===== config.mk =====
export PLATFORM = asap7
export DESIGN_NAME = mano_cpu_core_flat
export DESIGN_NICKNAME = d
export VERILOG_FILES = /design/src/rtl/mano_pkg.sv /design/src/rtl/mano_mem_if.sv /design/src/rtl/mano_alu.sv /design/src/rtl/mano_cpu_core.sv /design/src/flat_wrapper.sv
export SDC_FILE = /design/constraint.sdc
export NUM_CORES = 1
export LEC_CHECK = 0
export BUFFER_PORTS_ARGS = -buffer_cell BUFx2_ASAP7_75t_R
export CAP_MARGIN = 20
export CORE_ASPECT_RATIO = 1.2
export CORE_MARGIN = 1
export CORE_UTILIZATION = 45
export CORNER = TC
export CTS_CLUSTER_DIAMETER = 10
export DETAILED_ROUTE_END_ITERATION = 10
export GPL_ROUTABILITY_DRIVEN = 0
export PLACE_DENSITY = 0.77
export SYNTH_ARGS = -nofsm -noshare
export SYNTH_HDL_FRONTEND = slang
export SYNTH_SLANG_ARGS = --single-unit

===== constraint.sdc =====
# times in ps, capacitances in fF
create_clock -name CLK -period 545 [get_ports CLK]
set_input_delay 27.25 -clock CLK [delete_from_list [all_inputs] [get_ports CLK]]
set_output_delay 27.25 -clock CLK [all_outputs]
set_load 0.5 [all_outputs]

===== src/rtl/mano_pkg.sv =====
`default_nettype none
// ----------------------------------------------------------------------------
// mano_pkg: shared state/opcode/register-reference encodings for the Mano core.
// Rev 1.0
// ----------------------------------------------------------------------------
package mano_pkg;

  typedef enum logic [2:0] {
    S_FETCH    = 3'd0,
    S_DECODE   = 3'd1,
    S_INDIRECT = 3'd2,
    S_READ     = 3'd3,
    S_EXEC     = 3'd4,
    S_WRITE    = 3'd5,
    S_HALT     = 3'd6,
    S_INTR     = 3'd7
  } state_t;

  typedef enum logic [1:0] {
    ALU_AND = 2'd0,
    ALU_ADD = 2'd1,
    ALU_LDA = 2'd2,
    ALU_REG = 2'd3
  } alu_op_t;

  localparam logic [2:0] OP_AND = 3'd0;
  localparam logic [2:0] OP_ADD = 3'd1;
  localparam logic [2:0] OP_LDA = 3'd2;
  localparam logic [2:0] OP_STA = 3'd3;
  localparam logic [2:0] OP_BUN = 3'd4;
  localparam logic [2:0] OP_BSA = 3'd5;
  localparam logic [2:0] OP_ISZ = 3'd6;
  localparam logic [2:0] OP_REG = 3'd7;

  localparam int B_CLA = 11;
  localparam int B_CLE = 10;
  localparam int B_CMA = 9;
  localparam int B_CME = 8;
  localparam int B_CIR = 7;
  localparam int B_CIL = 6;
  localparam int B_INC = 5;
  localparam int B_SPA = 4;
  localparam int B_SNA = 3;
  localparam int B_SZA = 2;
  localparam int B_SZE = 1;
  localparam int B_HLT = 0;
  localparam int B_ION = 7;
  localparam int B_IOF = 6;

  function automatic bit params_ok(input int dw, input int aw);
    return (dw >= 16) && (aw >= 1) && (aw <= dw - 4);
  endfunction

endpackage
`default_nettype wire


===== src/rtl/mano_mem_if.sv =====
`default_nettype none
// ----------------------------------------------------------------------------
// mano_mem_if: req/ack memory bus between the Mano core (master) and RAM (slave).
// Rev 1.0
// ----------------------------------------------------------------------------
interface mano_mem_if #(
  parameter int DATA_W = 16,
  parameter int ADDR_W = 12
) ();
  logic              mem_req;
  logic              mem_we;
  logic [ADDR_W-1:0] mem_addr;
  logic [DATA_W-1:0] mem_wdata;
  logic [DATA_W-1:0] mem_rdata;
  logic              mem_ack;

  modport master (
    output mem_req, mem_we, mem_addr, mem_wdata,
    input  mem_rdata, mem_ack
  );

  modport slave (
    input  mem_req, mem_we, mem_addr, mem_wdata,
    output mem_rdata, mem_ack
  );
endinterface
`default_nettype wire


===== src/rtl/mano_alu.sv =====
`default_nettype none
// ----------------------------------------------------------------------------
// mano_alu: combinational AC/E update for memory-ref ALU ops and register-ref ops.
// Rev 1.0
// ----------------------------------------------------------------------------
module mano_alu
  import mano_pkg::*;
#(
  parameter int DATA_W = 16
) (
  input  alu_op_t           i_op,
  input  logic [DATA_W-1:0] i_ac,
  input  logic [DATA_W-1:0] i_dr,
  input  logic              i_e,
  input  logic [B_CLA:B_INC] i_rr,
  output logic [DATA_W-1:0] o_ac,
  output logic              o_e
);

  logic [DATA_W:0] w_sum;

  assign w_sum = {1'b0, i_ac} + {1'b0, i_dr};

  // Register-ref bits chain in order so combined microops compose predictably.
  always_comb begin
    o_ac = i_ac;
    o_e  = i_e;
    case (i_op)
      ALU_AND: o_ac = i_ac & i_dr;
      ALU_ADD: {o_e, o_ac} = w_sum;
      ALU_LDA: o_ac = i_dr;
      default: begin
        if (i_rr[B_CLA]) o_ac = '0;
        if (i_rr[B_CLE]) o_e  = 1'b0;
        if (i_rr[B_CMA]) o_ac = ~o_ac;
        if (i_rr[B_CME]) o_e  = ~o_e;
        if (i_rr[B_CIR]) {o_ac, o_e} = {o_e, o_ac};
        if (i_rr[B_CIL]) {o_e, o_ac} = {o_ac, o_e};
        if (i_rr[B_INC]) o_ac = o_ac + 1'b1;
      end
    endcase
  end

endmodule
`default_nettype wire


===== src/rtl/mano_cpu_core.sv =====
`default_nettype none
// ----------------------------------------------------------------------------
// mano_cpu_core: multi-cycle Mano basic computer on a req/ack memory bus.
// Define MANO_INTR_EN for the IEN flip-flop, ION/IOF and the interrupt cycle.  Rev 1.0
// ----------------------------------------------------------------------------
module mano_cpu_core
  import mano_pkg::*;
#(
  parameter int DATA_W = 16,
  parameter int ADDR_W = 12
) (
  input  logic              CLK,
  input  logic              RST,
  mano_mem_if.master        mem,
  input  logic              intr_req,
  output logic              halted,
  output logic [DATA_W-1:0] ac,
  output logic [DATA_W-1:0] dr,
  output logic [DATA_W-1:0] ir,
  output logic [ADDR_W-1:0] ar,
  output logic [ADDR_W-1:0] pc,
  output logic              e
);

  if (!params_ok(DATA_W, ADDR_W)) begin : g_bad_params
    $error("mano_cpu_core: need DATA_W >= 16 and ADDR_W <= DATA_W-4");
  end

  state_t            r_state, w_state_nxt, w_end_state;
  logic [DATA_W-1:0] r_ac, r_dr, r_ir;
  logic [ADDR_W-1:0] r_ar, r_pc;
  logic              r_e;
  logic              r_started;

  logic              w_mem_req, w_mem_we, w_ack;
  logic [ADDR_W-1:0] w_mem_addr;
  logic [DATA_W-1:0] w_mem_wdata, w_pc_ext;
  logic              w_i, w_halt_op, w_skip;
  logic [2:0]        w_d;
  logic [11:0]       w_rr;
  alu_op_t           w_alu_op;
  logic [DATA_W-1:0] w_alu_ac;
  logic              w_alu_e;

  assign w_i       = r_ir[DATA_W-1];
  assign w_d       = r_ir[DATA_W-2 -: 3];
  assign w_rr      = r_ir[11:0];
  assign w_pc_ext  = {{(DATA_W-ADDR_W){1'b0}}, r_pc};
  assign w_ack     = w_mem_req & mem.mem_ack;
  assign w_halt_op = (w_d == OP_REG) & ~w_i & w_rr[B_HLT];
  assign w_skip    = (w_rr[B_SPA] & ~r_ac[DATA_W-1]) | (w_rr[B_SNA] & r_ac[DATA_W-1]) |
                     (w_rr[B_SZA] & (r_ac == '0))    | (w_rr[B_SZE] & ~r_e);

  assign w_alu_op = (w_d == OP_AND) ? ALU_AND :
                    (w_d == OP_ADD) ? ALU_ADD :
                    (w_d == OP_LDA) ? ALU_LDA : ALU_REG;

  mano_alu #(.DATA_W(DATA_W)) u_alu (
    .i_op (w_alu_op),
    .i_ac (r_ac),
    .i_dr (r_dr),
    .i_e  (r_e),
    .i_rr (w_rr[B_CLA:B_INC]),
    .o_ac (w_alu_ac),
    .o_e  (w_alu_e)
  );

`ifdef MANO_INTR_EN
  logic r_ien;
  assign w_end_state = (r_ien & intr_req) ? S_INTR : S_FETCH;
`else
  logic w_unused_intr;
  assign w_unused_intr = intr_req;
  assign w_end_state   = S_FETCH;
`endif

  function automatic state_t route(input logic [2:0] d);
    case (d)
      OP_AND, OP_ADD, OP_LDA, OP_ISZ: route = S_READ;
      OP_STA, OP_BSA:                 route = S_WRITE;
      default:                        route = S_EXEC;
    endcase
  endfunction

  always_ff @(posedge CLK) begin
    if (RST) r_state <= S_FETCH;
    else     r_state <= w_state_nxt;
  end

  always_comb begin
    w_state_nxt = r_state;
    case (r_state)
      S_FETCH:    if (w_ack) w_state_nxt = S_DECODE;
      S_DECODE:   w_state_nxt = ((w_d != OP_REG) && w_i) ? S_INDIRECT : route(w_d);
      S_INDIRECT: if (w_ack) w_state_nxt = route(w_d);
      S_READ:     if (w_ack) w_state_nxt = S_EXEC;
      S_EXEC: begin
        if (w_d == OP_ISZ) w_state_nxt = S_WRITE;
        else if (w_halt_op) w_state_nxt = S_HALT;
        else w_state_nxt = w_end_state;
      end
      S_WRITE:    if (w_ack) w_state_nxt = w_end_state;
      S_INTR:     if (w_ack) w_state_nxt = S_FETCH;
      default:    w_state_nxt = S_HALT;
    endcase
  end

  // No request in the first cycle after reset, so a stale ack cannot land.
  always_comb begin
    w_mem_req   = 1'b0;
    w_mem_we    = 1'b0;
    w_mem_addr  = r_ar;
    w_mem_wdata = '0;
    case (r_state)
      S_FETCH: begin
        w_mem_req  = 1'b1;
        w_mem_addr = r_pc;
      end
      S_INDIRECT, S_READ: w_mem_req = 1'b1;
      S_WRITE: begin
        w_mem_req   = 1'b1;
        w_mem_we    = 1'b1;
        w_mem_wdata = (w_d == OP_STA) ? r_ac : (w_d == OP_BSA) ? w_pc_ext : r_dr;
      end
      S_INTR: begin
        w_mem_req   = 1'b1;
        w_mem_we    = 1'b1;
        w_mem_addr  = '0;
        w_mem_wdata = w_pc_ext;
      end
      default: ;
    endcase
    w_mem_req = w_mem_req & r_started;
  end

  always_ff @(posedge CLK) begin
    if (RST) begin
      r_ac      <= '0;
      r_dr      <= '0;
      r_ir      <= '0;
      r_ar      <= '0;
      r_pc      <= '0;
      r_e       <= 1'b0;
      r_started <= 1'b0;
`ifdef MANO_INTR_EN
      r_ien     <= 1'b0;
`endif
    end else begin
      r_started <= 1'b1;
      case (r_state)
        S_FETCH: if (w_ack) begin
          r_ir <= mem.mem_rdata;
          r_pc <= r_pc + 1'b1;
        end
        S_DECODE:   r_ar <= r_ir[ADDR_W-1:0];
        S_INDIRECT: if (w_ack) r_ar <= mem.mem_rdata[ADDR_W-1:0];
        S_READ:     if (w_ack) r_dr <= mem.mem_rdata;
        S_EXEC: begin
          case (w_d)
            OP_AND, OP_ADD, OP_LDA: begin
              r_ac <= w_alu_ac;
              r_e  <= w_alu_e;
            end
            OP_BUN: r_pc <= r_ar;
            OP_ISZ: r_dr <= r_dr + 1'b1;
            OP_REG: begin
              if (!w_i) begin
                r_ac <= w_alu_ac;
                r_e  <= w_alu_e;
                if (w_skip) r_pc <= r_pc + 1'b1;
              end
`ifdef MANO_INTR_EN
              else begin
                if (w_rr[B_ION]) r_ien <= 1'b1;
                if (w_rr[B_IOF]) r_ien <= 1'b0;
              end
`endif
            end
            default: ;
          endcase
        end
        S_WRITE: if (w_ack) begin
          if (w_d == OP_BSA) r_pc <= r_ar + 1'b1;
          else if ((w_d == OP_ISZ) && (r_dr == '0)) r_pc <= r_pc + 1'b1;
        end
        S_INTR: if (w_ack) begin
          r_pc <= {{(ADDR_W-1){1'b0}}, 1'b1};
`ifdef MANO_INTR_EN
          r_ien <= 1'b0;
`endif
        end
        default: ;
      endcase
    end
  end

  assign mem.mem_req   = w_mem_req;
  assign mem.mem_we    = w_mem_we;
  assign mem.mem_addr  = w_mem_addr;
  assign mem.mem_wdata = w_mem_wdata;

  assign halted = (r_state == S_HALT);
  assign ac     = r_ac;
  assign dr     = r_dr;
  assign ir     = r_ir;
  assign ar     = r_ar;
  assign pc     = r_pc;
  assign e      = r_e;

endmodule
`default_nettype wire


===== src/flat_wrapper.sv =====
// flat-port wrapper written by rule: the top's interface ports become plain ports
module mano_cpu_core_flat import mano_pkg::*;
#(
  parameter int DATA_W = 16,
  parameter int ADDR_W = 12
)
  (CLK, RST, intr_req, halted, ac, dr, ir, ar, pc, e, mem_mem_req, mem_mem_we, mem_mem_addr, mem_mem_wdata, mem_mem_rdata, mem_mem_ack);
  mano_mem_if #(.DATA_W(DATA_W), .ADDR_W(ADDR_W)) mem_i ();
  input  logic CLK;
  input  logic RST;
  input  logic intr_req;
  output logic halted;
  output logic [DATA_W-1:0] ac;
  output logic [DATA_W-1:0] dr;
  output logic [DATA_W-1:0] ir;
  output logic [ADDR_W-1:0] ar;
  output logic [ADDR_W-1:0] pc;
  output logic e;
  output wire logic [$bits(mem_i.mem_req)-1:0] mem_mem_req;
  output wire logic [$bits(mem_i.mem_we)-1:0] mem_mem_we;
  output wire logic [$bits(mem_i.mem_addr)-1:0] mem_mem_addr;
  output wire logic [$bits(mem_i.mem_wdata)-1:0] mem_mem_wdata;
  input wire logic [$bits(mem_i.mem_rdata)-1:0] mem_mem_rdata;
  input wire logic [$bits(mem_i.mem_ack)-1:0] mem_mem_ack;
  assign mem_mem_req = mem_i.mem_req;
  assign mem_mem_we = mem_i.mem_we;
  assign mem_mem_addr = mem_i.mem_addr;
  assign mem_mem_wdata = mem_i.mem_wdata;
  assign mem_i.mem_rdata = mem_mem_rdata;
  assign mem_i.mem_ack = mem_mem_ack;
  mano_cpu_core #(.DATA_W(DATA_W), .ADDR_W(ADDR_W)) u_core (.CLK(CLK), .RST(RST), .mem(mem_i), .intr_req(intr_req), .halted(halted), .ac(ac), .dr(dr), .ir(ir), .ar(ar), .pc(pc), .e(e));
endmodule

==> results of run 1 <==
==> worst reg2reg max path, stage by stage (launching register included) <==
cell	delay [ps]
DFFHQNx1	63
BUFx6f	30
NAND2x1	37
OA211x2	48
NAND2x1	14
AND4x1	44
AND4x1	52
AND4x1	70
AND3x4	45
XOR2x1	22
AO221x1	25
OA211x2	26
==> power by group <==
group	internal (mW)	leakage (nW)	switching, mW
combinational	0.0757	108	0.0865
clock	0.0607	2.66	0.0695
sequential	0.176	17.0	0.0119
total	0.312	128	0.168
==> worst max path at each step <==
| stage | end | depth (start not counted) | from | slack, ps |
|---|---|---|---|---|
| after floorplan | u_core.e | 13 | u_core.dr[0] | 86 |
| after global placement | u_core.e | 12 | u_core.ac[1] | 66 |
| after detailed placement | u_core.e | 12 | u_core.ac[1] | 62 |
| after CTS | u_core.e | 12 | u_core.ac[1] | 64 |
| after global routing | u_core.ac[13] | 11 | u_core.ir[7] | 48 |
| final | u_core.ac[13] | 11 | u_core.ir[7] | 59 |
==> layout by cell type (no fill, tap or decap), types with 33 or more instances in the layout <==
cell type | Yosys | final
BUFx2 | 84 | 138
AO21x1 | 103 | 103
INVx1 | 94 | 94
DFFHQNx1 | 77 | 77
NAND2x1 | 76 | 76
OA211x2 | 65 | 65
OA21x2 | 51 | 51
NOR2x1 | 46 | 46
XNOR2x2 | 39 | 39
OR3x1 | 38 | 38
AND2x2 | 36 | 36
OR2x2 | 33 | 33
==> per-stage QoR <==
| step | power, mW | worst slack (ps) | util (%) | cells |
|---|---|---|---|---|
| 3_3_place_gp | 0.3521 | 65.97 | 48.27 | 1172 |
| 6_report | 0.4804 | 58.71 | 49.55 | 1204 |
| 5_1_grt | 0.4925 | 48.18 | 49.55 | 1204 |
| 4_1_cts | 0.4780 | 63.88 | 49.55 | 1204 |
| 3_5_place_dp | 0.3530 | 62.27 | 48.27 | 1172 |
| 2_1_floorplan | 0.3278 | 86.43 | - | 999 |
==> flip-flops by register name, summed over array words and instances, names as in the netlist <==
name	count
u_core.ac	16
u_core.dr	16
u_core.ir	16
u_core.ar	12
u_core.pc	12
u_core.r_state	3
u_core.e	1
u_core.r_started	1
==> what timing repair did <==
item	CTS	global route
gates resized for setup	0	0
hold endpoints to repair	17	0
hold buffers	16	0
==> layer usage <==
metal	part of all wire (%)	vias up
M2	34	5364
M3	50	826
M5	2.9	0
M4	13	99
M6	0	0
M1	-	3680
M7	0	-
==> cell type report <==
cell class	instances	area [um2]
inverter	97	4.287
timing repair buffer	165	12.48
clock buffer	11	1.560
sequential	77	22.45
tap	128	3.732
fill	1315	126.2
clock inverter	5	0.4666
multi-input combinational	721	78.92
==> logic make-up after synthesis <==
group | count (synthesis)
adders and majority gates | 19
xor gates and xnor gates | 52
and+or+nand+nor | 284
DFF | 77
buffers and inverters | 201
AOI/OAI and AO/OA | 366
==> flow_metrics.py, run 1 <==
metrics = {
    "outcome": {
        "status": "complete, no violations",
    },
    "timing": {
        "setup_tns_ps": 0,
        "fin_crit_sh_pct": 89.23,
        "rsz0062_at_grt": "no",
        "drv_slew": 0,
        "setup_viol": 0,
        "slew_headroom_pct": 34.02,
        "finalClockSkew_ps": 5.783,
        "worst_slew_pin_slew_ps": 211.1,
        "hold_violations": 0,
        "max_freq_mhz": 2056,
        "hold_ws_ps": 5.141,
        "min_period_ps": 486.3,
    },
    "clock_tree": {
        "cts_made_buffers": 9,
        "cts_setup_buffers": 0,
        "clk_latency_ps": 69,
        "cts_buffer_depth": 2,
        "cts_sinks": 77,
        "h-tree-depth": 3,
        "cts-root-buf": "BUFx4",
        "clk_pin_slew_ps": 31,
        "cts_tree": "done",
    },
    "synth": {
        "syn_avg_cell_area_um2": 0.1141,
        "synth-simple-area-share_pct": 22.64,
        "synth-main-ff-cell": "DFFHQNx1",
        "synth-compound-area-share_pct": 37.00,
        "yosys-top-cells-area": "DFFHQNx1, AO21x1, OA211x2",
        "synth_top_area_share_pct": 19.70,
        "synth_nets": 1020,
        "yosysTopAreaCell": "DFFHQNx1",
        "yosysMostFrequentCell": "AO21x1",
        "syn_inst": 999,
        "synth_area_um2": 114.0,
        "synth-seq-cells": 77,
        "synth_fa_ha_area_share_pct": 2.251,
        "synth_common_cells": "AO21x1, INVx1, BUFx2, DFFHQNx1, NAND2x1",
        "ys_warn_count": 1,
        "yosysUniqueCellTypes": 44,
        "synth_comb_area_leader": "compound AO/OA/AOI/OAI gates",
        "seq_area_frac_synth_pct": 19.70,
        "synth_xor_area_share_pct": 7.341,
        "synthArstFlopShare_pct": 0,
    },
    "floorplan": {
        "die_h_um": 19.44,
        "num_io_pins": 124,
        "rows": 64,
        "die-area_um2": 321.2,
        "die_w_um": 16.53,
        "core-area_um2": 250.1,
        "start_util_pct": 45.59,
    },
    "min_path": {
        "min_from": "mem_mem_rdata[13]",
        "min_to": "u_core.ir[13]",
        "hold_path_class": "in -> reg",
        "hold-path-cell-count": 3,
    },
    "worst_setup_path": {
        "critPathArrivalTime_ps": 544,
        "start_kind": "flip-flop",
        "worst_setup_path_end_kind": "flip-flop",
        "cp_num_buf_inv": 1,
        "reg2reg_depth": 11,
        "path_cells": "BUFx6f > NAND2x1 > OA211x2 > NAND2x1 > AND4x1 > AND4x1 > AND4x1 > AND3x4 > XOR2x1 > AO221x1 > OA211x2",
        "r2r-end": "u_core.ac[13]",
        "crit_slowest_cell": "AND4x1",
        "critPathRequiredTime_ps": 602,
        "slowest_delay_ps": 70,
        "path_class": "reg -> reg",
        "critPathMaxFanout": 33,
        "crit_top_cell": "AND4x1",
        "rrSetupSlack_ps": 59,
        "worstReg2RegStart": "u_core.ir[7]",
        "cp_top_family": "simple AND/OR/NAND/NOR gates",
    },
    "global_route": {
        "grt_pass1_wl_um": 4739,
        "m4_usage_pct": 2.420,
        "grt_pass1_vias": 8905,
        "grt.overflow.total": 0,
        "busiest_layer": "M2",
        "use_m3_pct": 24.14,
        "grtUsagem2_pct": 26.92,
        "grt_max_degree": 34,
        "grt.total_usage_pct": 11.64,
    },
    "route": {
        "drt_iter0_markers": 189,
        "via_count": 9969,
        "firstDrtPassIters": 6,
        "routed-wl-m3_um": 1569,
        "drc": 0,
        "via_per_inst": 8.280,
        "ant_nets": 0,
        "wl_m4_um": 422,
        "post_drt_wl_per_cell_um": 2.605,
        "wl_m2_um": 1052,
        "wirelength_um": 3137,
    },
    "power_and_ir_drop": {
        "leakage_nw": 127.9,
        "peakVddDrop_mv": 1.623,
        "power_per_cell_area_nw_per_um2": 3877,
    },
    "layout": {
        "syn_to_final_growth_pct": 8.684,
        "final_area_um2": 123.9,
        "drive_gt1_share_pct": 44.98,
        "nets": 1092,
        "num_antenna_cells": 0,
    },
    "run": {
        "drv_cap": 0,
    },
    "place": {
        "hpwl_um": 2372,
        "postPlaceCellArea_um2": 120.7,
        "place.port_buffers": 122,
    },
}
Power figures use the tool's default switching activity.
==> run 2: changes to the inputs <==
--- a/config.mk
+++ b/config.mk
@@ -6,7 +6,7 @@
 export NUM_CORES = 1
 export LEC_CHECK = 0
 export BUFFER_PORTS_ARGS = -buffer_cell BUFx2_ASAP7_75t_R
-export CAP_MARGIN = 20
+export CAP_MARGIN = 30
 export CORE_ASPECT_RATIO = 1.2
 export CORE_MARGIN = 1
 export CORE_UTILIZATION = 45
==> constraint.sdc (replaced) <==
# times in ps, capacitances in fF
create_clock -name CLK -period 600 [get_ports CLK]
set_input_delay 30 -clock CLK [delete_from_list [all_inputs] [get_ports CLK]]
set_output_delay 30 -clock CLK [all_outputs]
set_load 0.5 [all_outputs]
==> flow_metrics.py, run 2 (synthesized netlist as in run 1, its figures left out) <==
metrics = {
    "layout": {
        "final_util_pct": 49.00,
        "nFillCells": 1373,
        "nets": 1080,
        "final_common_cell": "BUFx2",
        "regArea_um2": 22.45,
        "layout_common_cells": "BUFx2, AO21x1, INVx1, DFFHQNx1, NAND2x1",
        "drive_gt1_share_pct": 44.36,
        "syn_to_final_growth_pct": 7.482,
        "final_area_um2": 122.5,
        "num_antenna_cells": 0,
        "multi_input_area_um2": 78.92,
    },
    "floorplan": {
        "core-area_um2": 250.1,
        "die_h_um": 19.44,
        "die_w_um": 16.53,
        "num_io_pins": 124,
        "rows": 64,
        "die-area_um2": 321.2,
        "start_util_pct": 45.59,
    },
    "global_route": {
        "grt_max_degree": 56,
        "grt_pass1_wl_um": 4629,
        "grt_pass1_vias": 8726,
        "grt.total_usage_pct": 11.30,
        "grt.overflow.total": 0,
    },
    "worst_setup_path": {
        "cp_num_buf_inv": 0,
        "cp_top_family": "simple AND/OR/NAND/NOR gates",
        "critPathMaxFanout": 18,
        "path_cells": "NAND2x1 > OA211x2 > NAND2x1 > AND4x1 > AND4x1 > AND4x1 > AND3x4 > XOR2x1 > AO221x1 > OA211x2",
        "critPathRequiredTime_ps": 654,
        "worst_setup_path_end_kind": "flip-flop",
        "crit_top_cell": "AND4x1",
        "crit_slowest_cell": "DFFHQNx1",
        "path_class": "reg -> reg",
        "critPathArrivalTime_ps": 567,
        "start_kind": "flip-flop",
        "slowest_delay_ps": 122,
    },
    "clock_tree": {
        "cts_setup_buffers": 0,
        "cts-root-buf": "BUFx4",
        "cts_made_buffers": 9,
        "cts_buffer_depth": 2,
        "clk_pin_slew_ps": 27,
        "clk_latency_ps": 66,
        "cts_tree": "done",
        "holdBufCountCts": 13,
        "cts_sinks": 77,
        "h-tree-depth": 3,
        "cts_resized": 0,
    },
    "min_path": {
        "hold_path_class": "in -> reg",
    },
    "power_and_ir_drop": {
        "power_per_cell_area_nw_per_um2": 3439,
        "leakage_nw": 125.1,
        "p_total_mw": 0.4214,
        "peakVddDrop_mv": 1.135,
    },
    "timing": {
        "finalClockSkew_ps": 4.148,
        "hold_violations": 0,
        "worst_slew_pin_slew_ps": 214.0,
        "rsz0062_at_grt": "no",
        "fin_crit_sh_pct": 85.50,
        "max_freq_mhz": 1949,
        "setup_viol": 0,
        "drv_slew": 0,
        "min_period_ps": 513.0,
        "slew_headroom_pct": 33.12,
        "setup_tns_ps": 0,
    },
    "route": {
        "ant_nets": 0,
        "firstDrtPassIters": 4,
        "drt_iter0_markers": 285,
        "drc": 0,
        "post_drt_wl_per_cell_um": 2.574,
        "via_per_inst": 8.284,
        "via_count": 9874,
        "wirelength_um": 3068,
    },
    "outcome": {
        "status": "complete, no violations",
    },
    "place": {
        "place.port_buffers": 122,
        "hpwl_um": 2354,
        "postPlaceCellArea_um2": 119.7,
    },
    "run": {
        "drv_cap": 0,
    },
}
==> run 2: area by class of cell <==
class | instances | area share (%)
multi-input cells | 721 | 64.41
clock inverters | 4 | 0.2856
flip-flops and latches | 77 | 18.32
repair buffers | 153 | 9.293
inverters | 97 | 3.498
well taps | 128 | 3.046
clock buffers | 12 | 1.142
==> run 2: worst paths after layout <==
path         slack [ps]              from  cells past startpoint             to
max                  87      u_core.ir[7]                     10  u_core.ac[13]
min                   4  mem_mem_rdata[6]                      2   u_core.ir[6]
max reg2reg          87      u_core.ir[7]                     10  u_core.ac[13]
min reg2reg          92     u_core.ac[14]                      1  u_core.ac[14]
==> run 2: worst reg2reg max path, stage by stage, from the launching register on <==
cell      delay, ps
DFFHQNx1        122
NAND2x1          25
OA211x2          50
NAND2x1          17
AND4x1           43
AND4x1           54
AND4x1           71
AND3x4           45
XOR2x1           22
AO221x1          25
OA211x2          26
==> run 2: stage by stage <==
step           std cells  hold WS, ps  setup slack, ps
6_report            1192        3.934            86.99
2_1_floorplan        999        49.40            141.4
5_1_grt             1192        1.487            77.44
3_5_place_dp        1161        68.42            96.15
3_3_place_gp        1161        68.67            100.7
4_1_cts             1190       0.4426            96.60
==> run 2: layer usage <==
metal,global-route usage [%],up-vias,wire [um]
M7,0,-,0
M6,0,0,3
M5,2.287,3,76
M4,2.757,83,383
M3,23.37,791,1543
M2,26.15,5341,1061
M1,-,3656,-
==> run 2: where the power goes <==
group	switching, mW	internal [mW]
logic	0.0754	0.0677
clock network	0.0594	0.0460
registers	0.0130	0.160
total	0.148	0.274
